### config.mk
export PLATFORM = ihp-sg13g2
export DESIGN_NAME = pdm_voice_scheduler_flat
export DESIGN_NICKNAME = d
export VERILOG_FILES = /design/src/rtl/pdm_voice_scheduler_pkg.sv /design/src/rtl/pdm_voice_scheduler_if.sv /design/src/rtl/pdm_voice_scheduler_rate_tick_gen.sv /design/src/rtl/pdm_voice_scheduler.sv /design/src/flat_wrapper.sv
export SDC_FILE = /design/constraint.sdc
export NUM_CORES = 1
export LEC_CHECK = 0
export ABC_AREA = 1
export BUFFER_PORTS_ARGS = -buffer_cell sg13g2_buf_2
export CAP_MARGIN = 30
export CORE_ASPECT_RATIO = 0.6
export CORE_UTILIZATION = 65
export CTS_CLUSTER_DIAMETER = 30
export DETAILED_ROUTE_END_ITERATION = 8
export PLACE_DENSITY_LB_ADDON = 0.3
export SETUP_SLACK_MARGIN = 0.2
export SLEW_MARGIN = 20
export SYNTH_ARGS = -nofsm -noshare
export SYNTH_HDL_FRONTEND = slang
export SYNTH_SLANG_ARGS = --single-unit
export TNS_END_PERCENT = 100
### constraint.sdc
create_clock -name clk -period 4.1 [get_ports clk]
set_input_delay 0.205 -clock clk [delete_from_list [all_inputs] [get_ports clk]]
set_output_delay 0.205 -clock clk [all_outputs]
set_load 0.01 [all_outputs]
### src/rtl/pdm_voice_scheduler_pkg.sv
// Shared constants and helpers for the PDM voice scheduler: FSM encodings,
// midscale code, default rates and the mixer accumulator width.
package pdm_sched_pkg;

  localparam logic [1:0] ST_IDLE  = 2'd0;
  localparam logic [1:0] ST_RUN   = 2'd1;
  localparam logic [1:0] ST_DRAIN = 2'd2;
  localparam logic [1:0] ST_OUT   = 2'd3;

  localparam logic [7:0] MIDSCALE = 8'h80;

  localparam int unsigned DEF_CLK_DIV    = 1000;
  localparam int unsigned DEF_NUM_VOICES = 4;

  // Sum of NUM_VOICES signed samples needs log2(NUM_VOICES) guard bits.
  function automatic int acc_width(input int sample_width, input int num_voices);
    return sample_width + $clog2(num_voices);
  endfunction

endpackage

### src/rtl/pdm_voice_scheduler_if.sv
// Bundle between the scheduler and the system side (config port + shared ROM + DAC feed).
// The master modport is the system side; the scheduler uses the slave modport.
interface pdm_voice_scheduler_if
  import pdm_sched_pkg::*;
#(
  parameter int NUM_VOICES   = DEF_NUM_VOICES,
  parameter int PHASE_WIDTH  = 12,
  parameter int SAMPLE_WIDTH = 8
);
  localparam int VW = (NUM_VOICES > 1) ? $clog2(NUM_VOICES) : 1;

  logic                    cfg_we;
  logic [VW-1:0]           cfg_voice;
  logic [PHASE_WIDTH-1:0]  cfg_step;
  logic                    cfg_enable;
  logic [PHASE_WIDTH-1:0]  rom_addr;
  logic [SAMPLE_WIDTH-1:0] rom_data;
  logic                    tick;
  logic                    busy;
  logic [SAMPLE_WIDTH-1:0] sample;
  logic                    sample_valid;

  modport master (
    output cfg_we, cfg_voice, cfg_step, cfg_enable, rom_data,
    input  rom_addr, tick, busy, sample, sample_valid
  );

  modport slave (
    input  cfg_we, cfg_voice, cfg_step, cfg_enable, rom_data,
    output rom_addr, tick, busy, sample, sample_valid
  );

endinterface

### src/rtl/pdm_voice_scheduler_rate_tick_gen.sv
// Free-running divider producing a one-cycle strobe every DIV clocks,
// asserted while the count sits at its terminal value.
module rate_tick_gen
  import pdm_sched_pkg::*;
#(
  parameter int unsigned DIV = DEF_CLK_DIV
) (
  input  logic clk,
  input  logic rst,
  output logic tick
);
  localparam int CW = (DIV > 1) ? $clog2(DIV) : 1;
  localparam logic [CW-1:0] TERMINAL = CW'(DIV - 1);

  logic [CW-1:0] count;

  always_ff @(posedge clk or negedge rst) begin
    if (!rst) begin
      count <= '0;
    end else if (count == TERMINAL) begin
      count <= '0;
    end else begin
      count <= count + CW'(1);
    end
  end

  assign tick = (count == TERMINAL);

endmodule

### src/rtl/pdm_voice_scheduler.sv
// Time-multiplexes one shared wave ROM across NUM_VOICES phase accumulators each
// sample period and mixes the voices into one offset-binary sample for the PDM DAC.
module pdm_voice_scheduler
  import pdm_sched_pkg::*;
#(
  parameter int CLK_DIV      = DEF_CLK_DIV,
  parameter int NUM_VOICES   = DEF_NUM_VOICES,
  parameter int PHASE_WIDTH  = 12,
  parameter int SAMPLE_WIDTH = 8
) (
  input logic clk,
  input logic rst,
  pdm_voice_scheduler_if.slave bus
);
  localparam int LOGN = $clog2(NUM_VOICES);
  localparam int VW   = (NUM_VOICES > 1) ? LOGN : 1;
  localparam int AW   = acc_width(SAMPLE_WIDTH, NUM_VOICES);
  localparam logic [VW-1:0] LAST = VW'(NUM_VOICES - 1);
  localparam logic [SAMPLE_WIDTH-1:0] MID = {MIDSCALE[7], {(SAMPLE_WIDTH-1){1'b0}}};

  logic                   tick;
  logic [1:0]             state;
  logic [VW-1:0]          k;
  logic [PHASE_WIDTH-1:0] phase         [NUM_VOICES];
  logic [PHASE_WIDTH-1:0] step          [NUM_VOICES];
  logic [PHASE_WIDTH-1:0] shadow_step   [NUM_VOICES];
  logic [NUM_VOICES-1:0]  enable;
  logic [NUM_VOICES-1:0]  shadow_enable;
  logic [PHASE_WIDTH-1:0] addr_hold;
  logic                   data_valid;
  logic signed [AW-1:0]   acc;
  logic signed [AW-1:0]   rom_ext;
  logic signed [AW-1:0]   acc_next;
  logic [SAMPLE_WIDTH-1:0] acc_shift;
  logic [SAMPLE_WIDTH-1:0] sample_r;
  logic                   sample_valid_r;

  rate_tick_gen #(.DIV(CLK_DIV)) u_rate_tick_gen (
    .clk  (clk),
    .rst  (rst),
    .tick (tick)
  );

  always_ff @(posedge clk or negedge rst) begin
    if (!rst) begin
      for (int v = 0; v < NUM_VOICES; v++) shadow_step[v] <= '0;
      shadow_enable <= '0;
    end else if (bus.cfg_we) begin
      shadow_step[bus.cfg_voice]   <= bus.cfg_step;
      shadow_enable[bus.cfg_voice] <= bus.cfg_enable;
    end
  end

  // Shadows commit only on tick, so a write in the tick cycle waits a full frame.
  always_ff @(posedge clk or negedge rst) begin
    if (!rst) begin
      for (int v = 0; v < NUM_VOICES; v++) begin
        step[v]  <= '0;
        phase[v] <= '0;
      end
      enable <= '0;
    end else begin
      for (int v = 0; v < NUM_VOICES; v++) begin
        if (tick) begin
          step[v]   <= shadow_step[v];
          enable[v] <= shadow_enable[v];
          if (!shadow_enable[v]) phase[v] <= '0;
        end else if (state == ST_RUN && k == VW'(v)) begin
          phase[v] <= enable[v] ? phase[v] + step[v] : '0;
        end
      end
    end
  end

  // ROM data lags its address by one cycle, hence the data_valid pipeline bit.
  assign rom_ext   = AW'($signed(bus.rom_data));
  assign acc_next  = acc + (data_valid ? rom_ext : AW'(0));
  assign acc_shift = SAMPLE_WIDTH'(acc_next >>> LOGN);

  always_ff @(posedge clk or negedge rst) begin
    if (!rst) begin
      state          <= ST_IDLE;
      k              <= '0;
      addr_hold      <= '0;
      data_valid     <= 1'b0;
      acc            <= '0;
      sample_r       <= MID;
      sample_valid_r <= 1'b0;
    end else begin
      sample_valid_r <= 1'b0;
      data_valid     <= (state == ST_RUN) && enable[k];
      case (state)
        ST_IDLE: begin
          if (tick) begin
            state <= ST_RUN;
            k     <= '0;
            acc   <= '0;
          end
        end
        ST_RUN: begin
          acc       <= acc_next;
          addr_hold <= phase[k];
          if (k == LAST) state <= ST_DRAIN;
          else           k     <= k + VW'(1);
        end
        ST_DRAIN: begin
          acc            <= acc_next;
          sample_r       <= acc_shift ^ MID;
          sample_valid_r <= 1'b1;
          state          <= ST_OUT;
        end
        default: state <= ST_IDLE;
      endcase
    end
  end

  assign bus.rom_addr     = (state == ST_RUN) ? phase[k] : addr_hold;
  assign bus.tick         = tick;
  assign bus.busy         = (state != ST_IDLE);
  assign bus.sample       = sample_r;
  assign bus.sample_valid = sample_valid_r;

endmodule

### src/flat_wrapper.sv
// flat-port wrapper written by rule: the top's interface ports become plain ports
module pdm_voice_scheduler_flat import pdm_sched_pkg::*;
#(
  parameter int CLK_DIV      = DEF_CLK_DIV,
  parameter int NUM_VOICES   = DEF_NUM_VOICES,
  parameter int PHASE_WIDTH  = 12,
  parameter int SAMPLE_WIDTH = 8
)
  (clk, rst, bus_cfg_we, bus_cfg_voice, bus_cfg_step, bus_cfg_enable, bus_rom_data, bus_rom_addr, bus_tick, bus_busy, bus_sample, bus_sample_valid);
  pdm_voice_scheduler_if #(.NUM_VOICES(NUM_VOICES), .PHASE_WIDTH(PHASE_WIDTH), .SAMPLE_WIDTH(SAMPLE_WIDTH)) bus_i ();
  input logic clk;
  input logic rst;
  input wire logic [$bits(bus_i.cfg_we)-1:0] bus_cfg_we;
  input wire logic [$bits(bus_i.cfg_voice)-1:0] bus_cfg_voice;
  input wire logic [$bits(bus_i.cfg_step)-1:0] bus_cfg_step;
  input wire logic [$bits(bus_i.cfg_enable)-1:0] bus_cfg_enable;
  input wire logic [$bits(bus_i.rom_data)-1:0] bus_rom_data;
  output wire logic [$bits(bus_i.rom_addr)-1:0] bus_rom_addr;
  output wire logic [$bits(bus_i.tick)-1:0] bus_tick;
  output wire logic [$bits(bus_i.busy)-1:0] bus_busy;
  output wire logic [$bits(bus_i.sample)-1:0] bus_sample;
  output wire logic [$bits(bus_i.sample_valid)-1:0] bus_sample_valid;
  assign bus_i.cfg_we = bus_cfg_we;
  assign bus_i.cfg_voice = bus_cfg_voice;
  assign bus_i.cfg_step = bus_cfg_step;
  assign bus_i.cfg_enable = bus_cfg_enable;
  assign bus_i.rom_data = bus_rom_data;
  assign bus_rom_addr = bus_i.rom_addr;
  assign bus_tick = bus_i.tick;
  assign bus_busy = bus_i.busy;
  assign bus_sample = bus_i.sample;
  assign bus_sample_valid = bus_i.sample_valid;
  pdm_voice_scheduler #(.CLK_DIV(CLK_DIV), .NUM_VOICES(NUM_VOICES), .PHASE_WIDTH(PHASE_WIDTH), .SAMPLE_WIDTH(SAMPLE_WIDTH)) u_core (.clk(clk), .rst(rst), .bus(bus_i));
endmodule
==> flow_summary.ini, run 1 <==
[yosys]
postSynthAreaPerCell_um2 = 16.0
synth_cells = 1121
ys_seq_area_share_pct = 54.2
syn_area_mm2 = 0.0179
ys_seq_elements = 198
synth_cell_types = 27
syn_nets = 1147
yosys_warnings = 1

[power]
cellLeakagePower_nw = 553
p_switching_mw = 0.708
clock_power_share_pct = 38.3
combPwrFrac_pct = 2.2
power.density_mw_per_mm2 = 228
power_mw = 4.59
ir_drop_uv = 4520
p_seq_share_pct = 59.4
swShare_pct = 15.4
p_int_mw = 3.88

[clock_tree]
clock-sinks = 198
clkTransAtPathRegs_ps = 30
hold_buffers = 0
ctsResizeCount = 0
clk_latency_ps = 370
cts_buffer_depth = 3
cts-buffers-inserted = 49
cts_setup_buffers = 0
clockRootBuffer = buf_8
cts_tree = built
cts_max_level = 5

[sta]
max_freq_mhz = 471
min_period_over_period_pct = 51.8
finalSetupViolations = 0
drv_fanout = 1
finalSetupTns_ps = 0
worst_hold_slack_ps = 85.5
drv_slew = 0
post-route-min-period_ps = 2120
rsz0062_at_grt = no
worst_pin_slew_ps = 362
hold_violations = 0
skew_ps = 7.19
slew_headroom_pct = 85.6
layout_setup_ws_ps = 1980

[setup_path]
r2r.worst_path.cells = 11
worst_setup_path_start_kind = register
crit_path_max_fanout = 8
cp-startpoint = u_core.u_rate_tick_gen.count[0]
worstPathArrival_ps = 2370
path_class = register to register
cp-end-kind = register
rrSetupSlack_ps = 1980
reg2reg_from = u_core.u_rate_tick_gen.count[0]
critPathRequiredTime_ps = 4350

[floorplan]
core_area_mm2 = 0.0266
dieArea_mm2 = 0.0408
top_level_ports = 49
taps = 0
die_w_um = 249
fp-row-count = 33
die_y_um = 164
initial_core_util_pct = 67.2

[detailed_routing]
wl_um = 35200
route.detailed.drc = 0
vias = 8017
drtIter0Drc = 589
avgViaCountPerCell = 6.35
wl_per_cell_um = 27.8
firstDrtPassIters = 5
drtAntennaViolNets = 0

[final_layout]
utilization_pct = 75.5
design_area_mm2 = 0.0201
fin_cells = 1263
drive_above_1_share_pct = 11.9
insertedDiodeCount = 0
nets = 1285
syn2layout_area_growth_pct = 12.4
final_common_cell = nand2_1
layout_common_cells = 246 x nand2_1, 198 x dfrbpq_1, 128 x o21ai_1

[worst_hold_path]
hp-class = primary input to async pin

[global_route]
grt_use_total_pct = 11.7
antenna_found_initial = 0
grt_start_max_net_pins = 17
grt_pass1_vias = 8177
grt_overflow = 0
grt_pass1_wl_um = 55000

[placement]
io_buffers = 48
gp_congestion = 0.531
post_dp_cell_area_mm2 = 0.0186
dp.cells = 1208
detailed_place_hpwl_um = 26700
pre_cts_slack_ps = 2050

[flow_run]
maxCapViolations = 0

[status]
status = finished with violations
failed_checks = max-fanout violations
worst paths after layout:
check / endpoint
max: u_core.step[36]
min: u_core.phase[42]
max reg2reg: u_core.step[36]
min reg2reg: u_core.u_rate_tick_gen.count[0]
max in group asynchronous: u_core.shadow_enable[2]
min in group clk: u_core.shadow_step[23]
worst max-delay path, cell delays in order (launching register included):
cell and delay [ps]:
dfrbpq_1 200, nand2_1 90, nor2b_1 140, nor2b_1 140
nand2_1 190, buf_1 210, buf_1 160, buf_1 160
buf_1 180, buf_1 170, buf_1 190, mux2_1 180
cell type report:
class / count / area (um^2)
clock inverter: 6 / 32.7
fill: 1093 / 6520
sequential: 198 / 9700
inverter: 121 / 659
timing repair buffer: 124 / 987
clock buffer: 49 / 1500
multi-input combinational: 765 / 7240
registers in the layout, summed over array words and instances (netlist names):
register                      flops
u_core.phase                     48
u_core.shadow_step               48
u_core.step                      48
u_core.addr_hold                 12
u_core.acc                       10
u_core.u_rate_tick_gen.count     10
u_core.bus.sample                 8
u_core.enable                     4
u_core.shadow_enable              4
u_core.k                          2
u_core.state                      2
u_core.bus.sample_valid           1
u_core.data_valid                 1
power by group through the flow:
stage                     clock, mW  combinational (mW)  sequential (mW)
after floorplan                   0              0.0451             2.73
after global placement            0              0.0942             2.75
after detailed placement          0              0.0989             2.75
after CTS                      1.76               0.102             2.73
after global routing           1.85               0.116             2.73
final                          1.76               0.102             2.73
synth_stat cells:
master | number | area share [%]
nor3_2 | 1 | 0.091
xor2_1 | 26 | 2.1
a221oi_1 | 10 | 0.81
nor2b_1 | 27 | 1.4
a21oi_2 | 1 | 0.081
nand2_2 | 41 | 2.5
buf_1 | 30 | 1.2
nor2_1 | 65 | 2.6
a22oi_1 | 16 | 0.97
mux2_2 | 1 | 0.11
nand2b_1 | 14 | 0.71
a21oi_1 | 52 | 2.6
nand2_1 | 246 | 10
inv_1 | 121 | 3.7
nor3_1 | 4 | 0.20
buf_2 | 5 | 0.25
dfrbpq_1 | 198 | 54
mux2_1 | 41 | 4.2
and2_1 | 7 | 0.35
nand3_1 | 53 | 2.7
nor4_2 | 1 | 0.12
xnor2_1 | 15 | 1.2
a21o_1 | 4 | 0.28
nand2b_2 | 8 | 0.65
nand3b_1 | 4 | 0.28
buf_8 | 2 | 0.26
o21ai_1 | 128 | 6.5
layer usage:
metal	wire length (um)	global-route usage (%)	up-vias
Metal1	-	-	4072
Metal2	15800	25.6	3668
Metal3	17700	21.1	260
Metal4	1180	0.109	17
Metal5	404	0.298	-
logic make-up after synthesis:
logic type             after synthesis  share of synthesized area, %
XOR/XNOR                            41                          3.32
AO/OA/AOI/OAI                      211                          11.3
AND/OR/NAND/NOR                    471                          21.6
multiplexers                        42                          4.27
flip-flops                         198                          54.2
buffers and inverters              158                          5.41
(Power assumes the default switching activity.)
==> run 2, diff against run 1 <==
CORE_UTILIZATION = 61   (was 65)
clock period = 2.1 ns   (was 4.1 ns; I/O delays follow)
==> flow_summary.ini, run 2 (same netlist as run 1, synthesis figures left out) <==
[status]
status = finished with violations
failed_checks = max-fanout violations

[detailed_routing]
wl_per_cell_um = 27.5
drtAntennaViolNets = 0
avgViaCountPerCell = 6.23
route.detailed.drc = 0
wl_um = 35200
drtIter0Drc = 474
vias = 7963
firstDrtPassIters = 4

[final_layout]
nets = 1300
insertedDiodeCount = 0
drive_above_1_share_pct = 12.1
final_common_cell = nand2_1
layout_common_cells = 245 x nand2_1, 198 x dfrbpq_1, 128 x o21ai_1
reg.largest.list = u_core.phase x48, u_core.shadow_step x48, u_core.step x48
design_area_mm2 = 0.0203
syn2layout_area_growth_pct = 13.5

[sta]
max_freq_mhz = 563
worst_pin_slew_ps = 370
post-route-min-period_ps = 1780
finalSetupTns_ps = 0
rsz0062_at_grt = yes
worst_hold_slack_ps = 13.4
drv_fanout = 1
slew_headroom_pct = 85.2
hold_violations = 0
finalSetupViolations = 0
min_period_over_period_pct = 84.6
skew_ps = 9.26
drv_slew = 0

[global_route]
grt_use_total_pct = 10.9
grt_pass1_vias = 8370
antenna_found_initial = 0
grt_start_max_net_pins = 17
grt_overflow = 0
grt_pass1_wl_um = 55000

[placement]
detailed_place_hpwl_um = 27100
io_buffers = 48
gp_congestion = 0.485
post_dp_cell_area_mm2 = 0.0186

[clock_tree]
cts-buffers-inserted = 49
clock-sinks = 198
clkTransAtPathRegs_ps = 30
cts_max_level = 5
clk_latency_ps = 380
clockRootBuffer = buf_8
cts_tree = built
cts_buffer_depth = 3

[setup_path]
path_class = register to output pin
worst_setup_path_start_kind = register
reg2reg_from = u_core.u_rate_tick_gen.count[0]
r2r.worst_path.cells = 10
rrSetupSlack_ps = 370
cp-end-kind = output pin
critPathRequiredTime_ps = 2000
cp-startpoint = u_core.state[0]
crit_path_max_fanout = 8
worstPathArrival_ps = 1670
crit_end = bus_rom_addr[3]
worst_r2r_endpoint = u_core.step[44]

[power]
power_mw = 8.99
cellLeakagePower_nw = 647
ir_drop_uv = 15100
power.density_mw_per_mm2 = 442

[floorplan]
die_w_um = 256
die_y_um = 168
taps = 0
core_area_mm2 = 0.0284
initial_core_util_pct = 63.1
dieArea_mm2 = 0.0430
top_level_ports = 49
fp-row-count = 34

[flow_run]
maxCapViolations = 0

[worst_hold_path]
hp-class = primary input to register
run 2: cell types whose count changed in the layout (fill, tap and decap cells not counted), sizes merged:
cell,change
dlygate4sd3,+9
buf,+6
run 2: metal layers:
metal	GRT usage, %	vias up	wire length, um
Metal4	0.141	8	1010
Metal2	22.5	3656	15600
Metal5	0.137	-	152
Metal3	20.9	185	18400
Metal1	-	4114	-
run 2: worst min-delay path by stage:
stage / from / to / slack (ps) / cells after the start
2_1_floorplan: rst / u_core.acc[0] / 200 / 0
3_3_place_gp: u_core.u_rate_tick_gen.count[0] / u_core.u_rate_tick_gen.count[0] / 260 / 1
3_5_place_dp: u_core.u_rate_tick_gen.count[0] / u_core.u_rate_tick_gen.count[0] / 260 / 1
4_1_cts: bus_cfg_step[0] / u_core.shadow_step[24] / 0.1 / 3
5_1_grt: bus_cfg_step[3] / u_core.shadow_step[15] / 3 / 3
6_report: bus_cfg_step[0] / u_core.shadow_step[12] / 10 / 3
run 2: power by group:
group | internal (mW) | switching [mW]
registers | 5.25 | 0.0826
logic | 0.0745 | 0.137
clock network | 2.27 | 1.17
run 2: critical path, stage by stage (launching register included):
cell      delay, ps
dfrbpq_1        180
inv_1            60
nor2_1          220
inv_2           180
buf_1           180
buf_1           170
a21oi_1          90
a22oi_1         100
buf_2           120
run 2: area by class of cell:
type | count | area [um^2]
clock inverter | 6 | 32.7
multi-input combinational | 765 | 7240
timing repair buffer | 139 | 1180
sequential | 198 | 9700
fill | 1253 | 8060
inverter | 121 | 662
clock buffer | 49 | 1500
run 2: repair_timing:
item | 4_1_cts | 5_1_grt
endpoints found under the hold margin | 26 | 0
hold buffers | 9 | 0
gates resized for setup | 0 | 4
setup buffers | 0 | 2
setup endpoints to repair | 0 | 13
run 2: through the flow:
step / setup WS [ps] / util [%] / std cells
final: 322 / 71.6 / 1278
after global routing: 189 / 71.6 / 1278
after CTS: 261 / 71.5 / 1276
after detailed placement: 382 / 65.6 / 1212
after global placement: 455 / 65.6 / 1212
after floorplan: 716 / - / 1121
==> run 3, diff against run 2 <==
CORE_UTILIZATION = 55   (was 61)
clock period = 1.5 ns   (was 2.1 ns; I/O delays follow)
==> flow_summary.ini, run 3 (same netlist as run 1, synthesis figures left out) <==
[status]
failed_checks = max-fanout violations, negative setup slack
status = finished with violations

[clock_tree]
cts_tree = built
clk_latency_ps = 380
cts_max_level = 5
clock-sinks = 198
cts-buffers-inserted = 49
cts_buffer_depth = 3
clockRootBuffer = buf_8
clkTransAtPathRegs_ps = 30

[setup_path]
worstPathArrival_ps = 1900
cp-end-kind = register
path_class = register to register
worst_setup_path_start_kind = register
crit_path_max_fanout = 3
critPathRequiredTime_ps = 1750

[detailed_routing]
dr_wl_metal4_um = 2870
wl_metal2_um = 20600
vias = 9809
wl_per_cell_um = 28.1
drtIter0Drc = 793
drtAntennaViolNets = 0
route.detailed.drc = 0
firstDrtPassIters = 5
wl_um = 44800
avgViaCountPerCell = 6.15
route.metal3.wl_um = 20800

[power]
p_switching_mw = 2.00
swShare_pct = 15.8
power.density_mw_per_mm2 = 537
ir_drop_uv = 11300
p_seq_share_pct = 59.0
cellLeakagePower_nw = 711
p_int_mw = 10.7
combPwrFrac_pct = 2.5
clock_power_share_pct = 38.4

[global_route]
antenna_found_initial = 0
grt_overflow = 0
grt_use_total_pct = 11.8
grt_pass1_vias = 9374
grt_start_max_net_pins = 17
grt_pass1_wl_um = 64500

[worst_hold_path]
hp-class = primary input to register

[final_layout]
reg.largest.list = u_core.phase x48, u_core.shadow_step x48, u_core.step x48
layout_common_cells = 305 x buf_1, 223 x nand2_1, 176 x dfrbpq_1
nets = 1615
fillCellCount = 1231
insertedDiodeCount = 0
multiInputGateArea_mm2 = 0.00746
syn2layout_area_growth_pct = 31.8
design_area_mm2 = 0.0236
final_common_cell = buf_1
seq_area_mm2 = 0.00974
drive_above_1_share_pct = 20.5

[flow_run]
maxCapViolations = 0

[floorplan]
initial_core_util_pct = 56.6
dieArea_mm2 = 0.0468
core_area_mm2 = 0.0316
die_y_um = 175
fp-row-count = 36
taps = 0
top_level_ports = 49
die_w_um = 268

[sta]
drv_slew = 0
max_freq_mhz = 605
post-route-min-period_ps = 1650
layout_setup_ws_ps = -153
hold_violations = 0
min_period_over_period_pct = 110
worst_pin_slew_ps = 386
drv_fanout = 1
skew_ps = 14.6
finalSetupViolations = 30
slew_headroom_pct = 84.6
rsz0062_at_grt = yes

[placement]
pre_cts_slack_ps = -28.2
gp_congestion = 0.509
io_buffers = 48
post_dp_cell_area_mm2 = 0.0190
detailed_place_hpwl_um = 28200
==> run 3: timing repair <==
action / CTS / global route
endpoints found under the hold margin: 53 / 0
endpoints found under the setup margin: 108 / 113
setup buffers: 205 / 65
resized for setup: 87 / 101
pin swaps: 47 / 51
hold buffers: 16 / 0
==> run 3: metal layers <==
layer,up-vias,track usage (%),share of wire (%)
Metal5,-,0.285,1.1
Metal1,4741,-,-
Metal2,4502,26.4,46
Metal3,525,20.6,46
Metal4,41,0.325,6.4
==> run 3: per-stage QoR <==
step	util (%)	power, mW	hold WS [ps]	instances	TNS, ps
6_report	74.6	12.7	43.4	1595	-1430
2_1_floorplan	-	7.59	172	1121	0
4_1_cts	71.8	12.6	27.8	1530	0
5_1_grt	74.6	13.0	50.2	1595	-5770
3_3_place_gp	60.2	7.81	258	1252	0
3_5_place_dp	60.2	7.82	272	1252	-63.2
==> run 3: worst paths after layout <==
kind | start | end | slack [ps] | depth (start not counted)
hold reg to reg | u_core.u_rate_tick_gen.count[4] | u_core.u_rate_tick_gen.count[4] | 280 | 1
hold / removal | bus_cfg_voice[0] | u_core.shadow_step[16] | 40 | 4
setup reg to reg | u_core.step[36] | u_core.phase[36] | -150 | 20
min in group asynchronous | rst | u_core.shadow_step[43] | 330 | 2
setup / recovery | u_core.step[36] | u_core.phase[36] | -150 | 20
max in group asynchronous | rst | u_core.u_rate_tick_gen.count[2] | 560 | 4
==> run 3: cell type report <==
cell class,instances,share of cell area (%)
clock inverters,6,0.138
repair buffers,454,17.5
multi-input cells,765,31.6
inverters,121,3.00
clock buffers,51,6.43
flip-flops and latches,198,41.3
==> run 3: critical path, cell delays in order, from the launching register on <==
cell	delay (ps)
dfrbpq_2	180
nand2_2	50
buf_1	70
buf_1	80
buf_1	80
buf_1	70
buf_1	70
buf_1	70
buf_1	60
buf_1	70
buf_1	70
buf_1	70
buf_1	70
buf_1	70
buf_1	60
buf_1	60
buf_1	60
buf_1	70
buf_2	70
nand2_2	60
a21oi_2	60
==> run 3: power groups by stage <==
stage          Clock, mW  Combinational (mW)  Sequential (mW)
2_1_floorplan          0               0.123             7.47
3_3_place_gp           0               0.272             7.54
3_5_place_dp           0               0.286             7.54
4_1_cts             4.81               0.315             7.48
5_1_grt             5.09               0.361             7.50
6_report            4.87               0.323             7.48
